==> src/rtl/arb2_rr_mux_ctrl.sv <==
// Two-requester round-robin arbiter that steers a shared 2:1 data mux.
// Each grant is held until the owner releases it, its request drops, or MAX_HOLD cycles pass.
module arb2_rr_mux_ctrl #(
  parameter int DATA_W   = 8,
  parameter int MAX_HOLD = 8
) (
  input  logic              clk,
  input  logic              reset,
  input  logic [1:0]        req,
  input  logic              done,
  input  logic [DATA_W-1:0] in0,
  input  logic [DATA_W-1:0] in1,
  output logic [1:0]        grant,
  output logic              sel,
  output logic [DATA_W-1:0] out,
  output logic              valid
);

  localparam int CW = $clog2(MAX_HOLD);
  localparam logic [CW-1:0] CNT_LAST = CW'(MAX_HOLD - 1);
  localparam logic [CW-1:0] CNT_ONE  = CW'(1);
  localparam logic [CW-1:0] CNT_ZERO = CW'(0);

  typedef enum logic [1:0] {
    IDLE = 2'd0,
    GNT0 = 2'd1,
    GNT1 = 2'd2
  } state_t;

  state_t          state_r;
  state_t          state_nxt_s;
  logic            enter_s;
  logic [CW-1:0]   cnt_r;
  logic            ptr_r;
  logic [1:0]      grant_r;
  logic            sel_r;
  logic            valid_r;

  // Next-state decision; enter_s marks any edge that starts a fresh grant, including a re-grant.
  always_comb begin
    state_nxt_s = state_r;
    enter_s     = 1'b0;
    case (state_r)
      IDLE: begin
        if (req == 2'b11) begin
          state_nxt_s = ptr_r ? GNT1 : GNT0;
          enter_s     = 1'b1;
        end else if (req[0]) begin
          state_nxt_s = GNT0;
          enter_s     = 1'b1;
        end else if (req[1]) begin
          state_nxt_s = GNT1;
          enter_s     = 1'b1;
        end else begin
          state_nxt_s = IDLE;
          enter_s     = 1'b0;
        end
      end
      GNT0: begin
        if (!req[0] || done || (cnt_r == CNT_LAST)) begin
          if (req[1]) begin
            state_nxt_s = GNT1;
            enter_s     = 1'b1;
          end else if (req[0]) begin
            state_nxt_s = GNT0;
            enter_s     = 1'b1;
          end else begin
            state_nxt_s = IDLE;
            enter_s     = 1'b0;
          end
        end else begin
          state_nxt_s = GNT0;
          enter_s     = 1'b0;
        end
      end
      GNT1: begin
        if (!req[1] || done || (cnt_r == CNT_LAST)) begin
          if (req[0]) begin
            state_nxt_s = GNT0;
            enter_s     = 1'b1;
          end else if (req[1]) begin
            state_nxt_s = GNT1;
            enter_s     = 1'b1;
          end else begin
            state_nxt_s = IDLE;
            enter_s     = 1'b0;
          end
        end else begin
          state_nxt_s = GNT1;
          enter_s     = 1'b0;
        end
      end
      default: begin
        state_nxt_s = IDLE;
        enter_s     = 1'b0;
      end
    endcase
  end

  // State, hold counter, priority pointer and the registered grant outputs.
  always_ff @(posedge clk) begin
    if (reset) begin
      state_r <= IDLE;
      cnt_r   <= CNT_ZERO;
      ptr_r   <= 1'b0;
      grant_r <= 2'b00;
      sel_r   <= 1'b0;
      valid_r <= 1'b0;
    end else begin
      state_r <= state_nxt_s;
      if (enter_s) begin
        cnt_r <= CNT_ZERO;
        // The requester just granted drops to lowest priority.
        ptr_r <= (state_nxt_s == GNT0);
      end else if (state_nxt_s != IDLE) begin
        cnt_r <= cnt_r + CNT_ONE;
        ptr_r <= ptr_r;
      end else begin
        cnt_r <= CNT_ZERO;
        ptr_r <= ptr_r;
      end
      grant_r <= {(state_nxt_s == GNT1), (state_nxt_s == GNT0)};
      sel_r   <= (state_nxt_s == GNT1);
      valid_r <= (state_nxt_s != IDLE);
    end
  end

  assign grant = grant_r;
  assign sel   = sel_r;
  assign valid = valid_r;
  assign out   = sel_r ? in1 : in0;

endmodule

==> config.mk <==
export PLATFORM = ihp-sg13g2
export DESIGN_NAME = arb2_rr_mux_ctrl
export DESIGN_NICKNAME = d
export VERILOG_FILES = /design/src/rtl/arb2_rr_mux_ctrl.sv
export SDC_FILE = /design/constraint.sdc
export NUM_CORES = 1
export LEC_CHECK = 0
export BUFFER_PORTS_ARGS = -buffer_cell sg13g2_buf_2
export CELL_PAD_IN_SITES_DETAIL_PLACEMENT = 0
export CELL_PAD_IN_SITES_GLOBAL_PLACEMENT = 1
export CORE_AREA = 24 24 87 90
export DETAILED_ROUTE_END_ITERATION = 8
export DIE_AREA = 0 0 111 114
export HOLD_SLACK_MARGIN = 0.08
export PLACE_DENSITY = 0.67
export SETUP_SLACK_MARGIN = 0.02
export SLEW_MARGIN = 0
export SYNTH_ARGS = -nofsm -noshare
export SYNTH_HDL_FRONTEND = slang
export SYNTH_SLANG_ARGS = --single-unit
==> constraint.sdc <==
create_clock -name clk -period 1.06 [get_ports clk]
set_input_delay 0.212 -clock clk [delete_from_list [all_inputs] [get_ports clk]]
set_output_delay 0.212 -clock clk [all_outputs]
set_load 0.05 [all_outputs]
Yosys cells after proc, flatten, opt, wreduce, memory -nomap -nowiden
Index checks and enable logic that the tools add are counted.
- multiplexer cells: 18
- bitwise gates (word level): 1
- equality and inequality tests: 6
- add/sub/neg operators: 1
- reductions and logical operators: 9
- operators by type and width (kind ; count):
    2-bit two-way mux ; 7
    1-bit two-way mux ; 8
    8-bit two-way mux ; 1
    2-bit == test (second input constant) ; 3
    2-bit case mux with 3 select lines ; 1
    2-bit by 1-bit == test with 1-bit output (second input constant) ; 2
    1-bit logical OR ; 4
    3-bit by 1-bit adder with 3-bit output (second input constant) ; 1
    3-bit == test (second input constant) ; 1
    1-bit case mux with 3 select lines ; 1
    3-bit OR reduction ; 1
    1-bit zero test ; 2
    2-bit zero test ; 1
    2-bit nonzero test ; 1
    1-bit NOT ; 1
- word-level logic and storage cells: 41
- output and inout port bits: 12
- bits in registers: 10

Logic depth before layout (Yosys ltp)
- depth after elaboration: 8
- depth in mapped cells: 5
- depth with buffers taken out: 4

Worst setup path before layout
No wires, ideal clock.
- kind: reg-to-output
- start: register state_r[1] (netlist name)
- end: output port out[0]
- setup slack: -0.024 ns
- cell stages (with the launch flop): 3
- path buffers: 1
- required time: 0.848 ns
- data arrival time: 0.872 ns
- cell sequence: dfrbpq_1 > buf_2 > mux2_1
- RTL lines (element ; RTL line ; RTL):
    end: declaration ; 15 ; output logic [DATA_W-1:0] out,

==> results.sh <==
export IMPL_gr_usage_metal3_pct=4.888
export IMPL_dp_cells=96
export IMPL_cts_sinks=7
export IMPL_coreArea_um2=3803
export IMPL_p_int_uw=520.4
export IMPL_drive_above_1_share_pct=39.42
export IMPL_grt_pass1_wl_mm=3.463
export IMPL_taps=0
export IMPL_p_seq_share_pct=54.2
export IMPL_cts_buffer_depth=2
export IMPL_layout_nets=126
export IMPL_grt_pass1_vias=526
export IMPL_instances_no_fill=104
export IMPL_clk_latency_ns=0.15
export IMPL_routed_wl_mm=2.479
export IMPL_maxSlewHeadroom_pct=93.29
export IMPL_cp_required_ns=0.85
export IMPL_syn_inst=58
export IMPL_ant_nets=0
export IMPL_route_vias_total=533
export IMPL_post_dp_cell_area_um2=1245
export IMPL_path_max_fanout=8
export IMPL_via_per_inst=5.125
export IMPL_die_area_um2=12650
export IMPL_dp_slack_ns=0.1134
export IMPL_io_pins=33
export IMPL_h_tree_depth=1
export IMPL_fin_crit_sh_pct=94.27
export IMPL_grt_metal2_usage_pct=5.669
export IMPL_start_kind="flop"
export IMPL_fanout_violations=0
export IMPL_drt_first_pass_iters=4
export IMPL_grt_usage_pct=2.621
export IMPL_cts_root_buf="buf_2"
export IMPL_fin_tns_setup_ns=0
export IMPL_outcome="complete, no violations"
export IMPL_synth_area_um2=925.3
export IMPL_gp_congestion=0.5998
export IMPL_final_cell_area_um2=1355
export IMPL_fin_crit_ns=0.9993
export IMPL_ctsHoldBuffers=0
export IMPL_busiest_layer="Metal2"
export IMPL_clkTransAtPathRegs_ns=0.05
export IMPL_chipHeight_um=114
export IMPL_end_kind="output pin"
export IMPL_diodes=0
export IMPL_max_freq_mhz=1001
export IMPL_fp_dieW_um=111
export IMPL_worstHoldPathType="in2reg"
export IMPL_timing_final_ws_setup_ns=0.06073
export IMPL_numCtsBuffers=3
export IMPL_worstSetupPathType="reg2out"
export IMPL_finalSetupViolations=0
export IMPL_rsz0062_at_grt="yes"
export IMPL_dp_hpwl_mm=2.075
export IMPL_p_comb_share_pct=28.6
export IMPL_drc=0
export IMPL_ir_drop_v=0.002123
export IMPL_worstMarginPinSlew_ns=0.1683
export IMPL_p_sw_uw=178.5
export IMPL_switching_share_pct=25.53
export IMPL_layout_common_cells="buf_2 (27), mux2_1 (9), buf_4 (9), tiehi (7)"
export IMPL_yosysUniqueCellTypes=24
export IMPL_clkPwrFrac_pct=17.3
export IMPL_antenna_found_initial=0
export IMPL_synth_seq_cells=7
export IMPL_gr_usage_metal4_pct=0
export IMPL_syn_avg_cell_area_um2=15.95
export IMPL_grt_max_degree=9
export IMPL_total_leakage_power_nw=159.1
export IMPL_drt_initial_drc_count=11
export IMPL_ys_warn_count=1
export IMPL_area_growth_pct=46.47
export IMPL_whs_ns=0.2258
export IMPL_cap_viol_max_count=0
export IMPL_fillerInstances=259
export IMPL_cts_tree="done"
export IMPL_drv_slew=0
export IMPL_layout_commonest_cell="buf_2"
export IMPL_hold_viol=0
export IMPL_wl_per_cell_um=23.84
export IMPL_p_per_area_nw_per_um2=515.8
export IMPL_grt_overflow=0
export IMPL_arrival_ns=0.79
export IMPL_finalClockSkew_ns=0.004772
export IMPL_synth_yosys_seq_area_share_pct=37.06
export IMPL_rows=16
export IMPL_start_util_pct=24.33
export IMPL_io_buffer_count=32
==> per-stage QoR <==
stage                     util, %  power, mW
after floorplan                 -     0.5002
after global placement      32.73     0.5669
after detailed placement    32.73     0.5656
after CTS                   34.88     0.6999
after global routing        35.64     0.7298
final                       35.64     0.6990
==> cell families after synthesis <==
kind of cell | after synthesis | synth area share, %
compound gates | 8 | 8.035
xor+xnor | 2 | 3.137
buf+inv | 5 | 5.490
flops | 7 | 37.06
mux | 9 | 17.65
other cells | 1 | 0.7843
simple gates | 26 | 27.84
==> registers in the layout, summed over array words and instances, names as in the netlist <==
name     cells
cnt_r        3
ptr_r        1
state_r      2
valid        1
==> Yosys cell counts <==
| master | number | area, µm² |
|---|---|---|
| tiehi | 1 | 7.258 |
| nand2b_1 | 2 | 18.14 |
| nor2b_1 | 4 | 36.29 |
| xor2_1 | 1 | 14.52 |
| dfrbpq_1 | 7 | 342.9 |
| xnor2_1 | 1 | 14.52 |
| and3_1 | 1 | 12.70 |
| buf_1 | 1 | 7.258 |
| a22oi_1 | 1 | 10.85 |
| nor3_1 | 1 | 9.072 |
| nand2_1 | 4 | 29.03 |
| or2_2 | 2 | 21.77 |
| o21ai_1 | 5 | 45.36 |
| a21oi_1 | 2 | 18.14 |
| nor4_2 | 1 | 21.77 |
| nand4_1 | 1 | 10.89 |
| mux2_1 | 9 | 163.3 |
| buf_2 | 1 | 9.072 |
| or2_1 | 1 | 9.072 |
| nand3b_1 | 2 | 25.40 |
| and2_1 | 4 | 36.29 |
| inv_1 | 2 | 10.89 |
| buf_8 | 1 | 23.59 |
| nand3_1 | 3 | 27.22 |
==> worst paths after layout <==
| kind | start | endpoint | slack (ns) | depth (start not counted) |
|---|---|---|---|---|
| worst max-delay path | state_r[1] | out[1] | 0.06 | 3 |
| worst min-delay path | req[0] | state_r[1] | 0.23 | 2 |
| worst max register to register | cnt_r[0] | ptr_r | 0.14 | 4 |
| worst min register to register | cnt_r[0] | cnt_r[0] | 0.31 | 1 |
==> critical path, stage by stage (launching register included) <==
cell and delay [ns]:
dfrbpq_2 0.21, buf_4 0.13, mux2_1 0.18, buf_4 0.11
==> cell type report <==
| type | count | area [µm²] | share of cell area, % |
|---|---|---|---|
| multi-input combinational | 45 | 524.4 | 38.69 |
| timing repair buffer | 39 | 391.9 | 28.92 |
| clock inverter | 1 | 5.443 | 0.4016 |
| clock buffer | 3 | 27.22 | 2.008 |
| sequential | 7 | 344.7 | 25.44 |
| tie | 7 | 50.80 | 3.748 |
| inverter | 2 | 10.89 | 0.8032 |
==> per-layer routing <==
layer | wire length [µm] | part of all wire [%] | up-vias
Metal3 | 1337 | 54 | 6
Metal5 | 0 | 0 | -
Metal2 | 1125 | 45 | 237
Metal1 | - | - | 290
Metal4 | 16 | 0.65 | 0
==> power groups by stage <==
| stage | sequential [mW] | clock [mW] | combinational [mW] |
|---|---|---|---|
| after global placement | 0.384 | 0 | 0.183 |
| after global routing | 0.379 | 0.138 | 0.213 |
| after CTS | 0.379 | 0.126 | 0.195 |
| final | 0.379 | 0.121 | 0.200 |
| after floorplan | 0.395 | 0 | 0.105 |
| after detailed placement | 0.384 | 0 | 0.181 |
==> repair_timing <==
item | 4_1_cts | 5_1_grt
endpoints found under the setup margin | 8 | 9
setup buffers | 0 | 4
gates resized for setup | 9 | 1
endpoints found under the hold margin | 0 | 0
(Power assumes the default switching activity.)
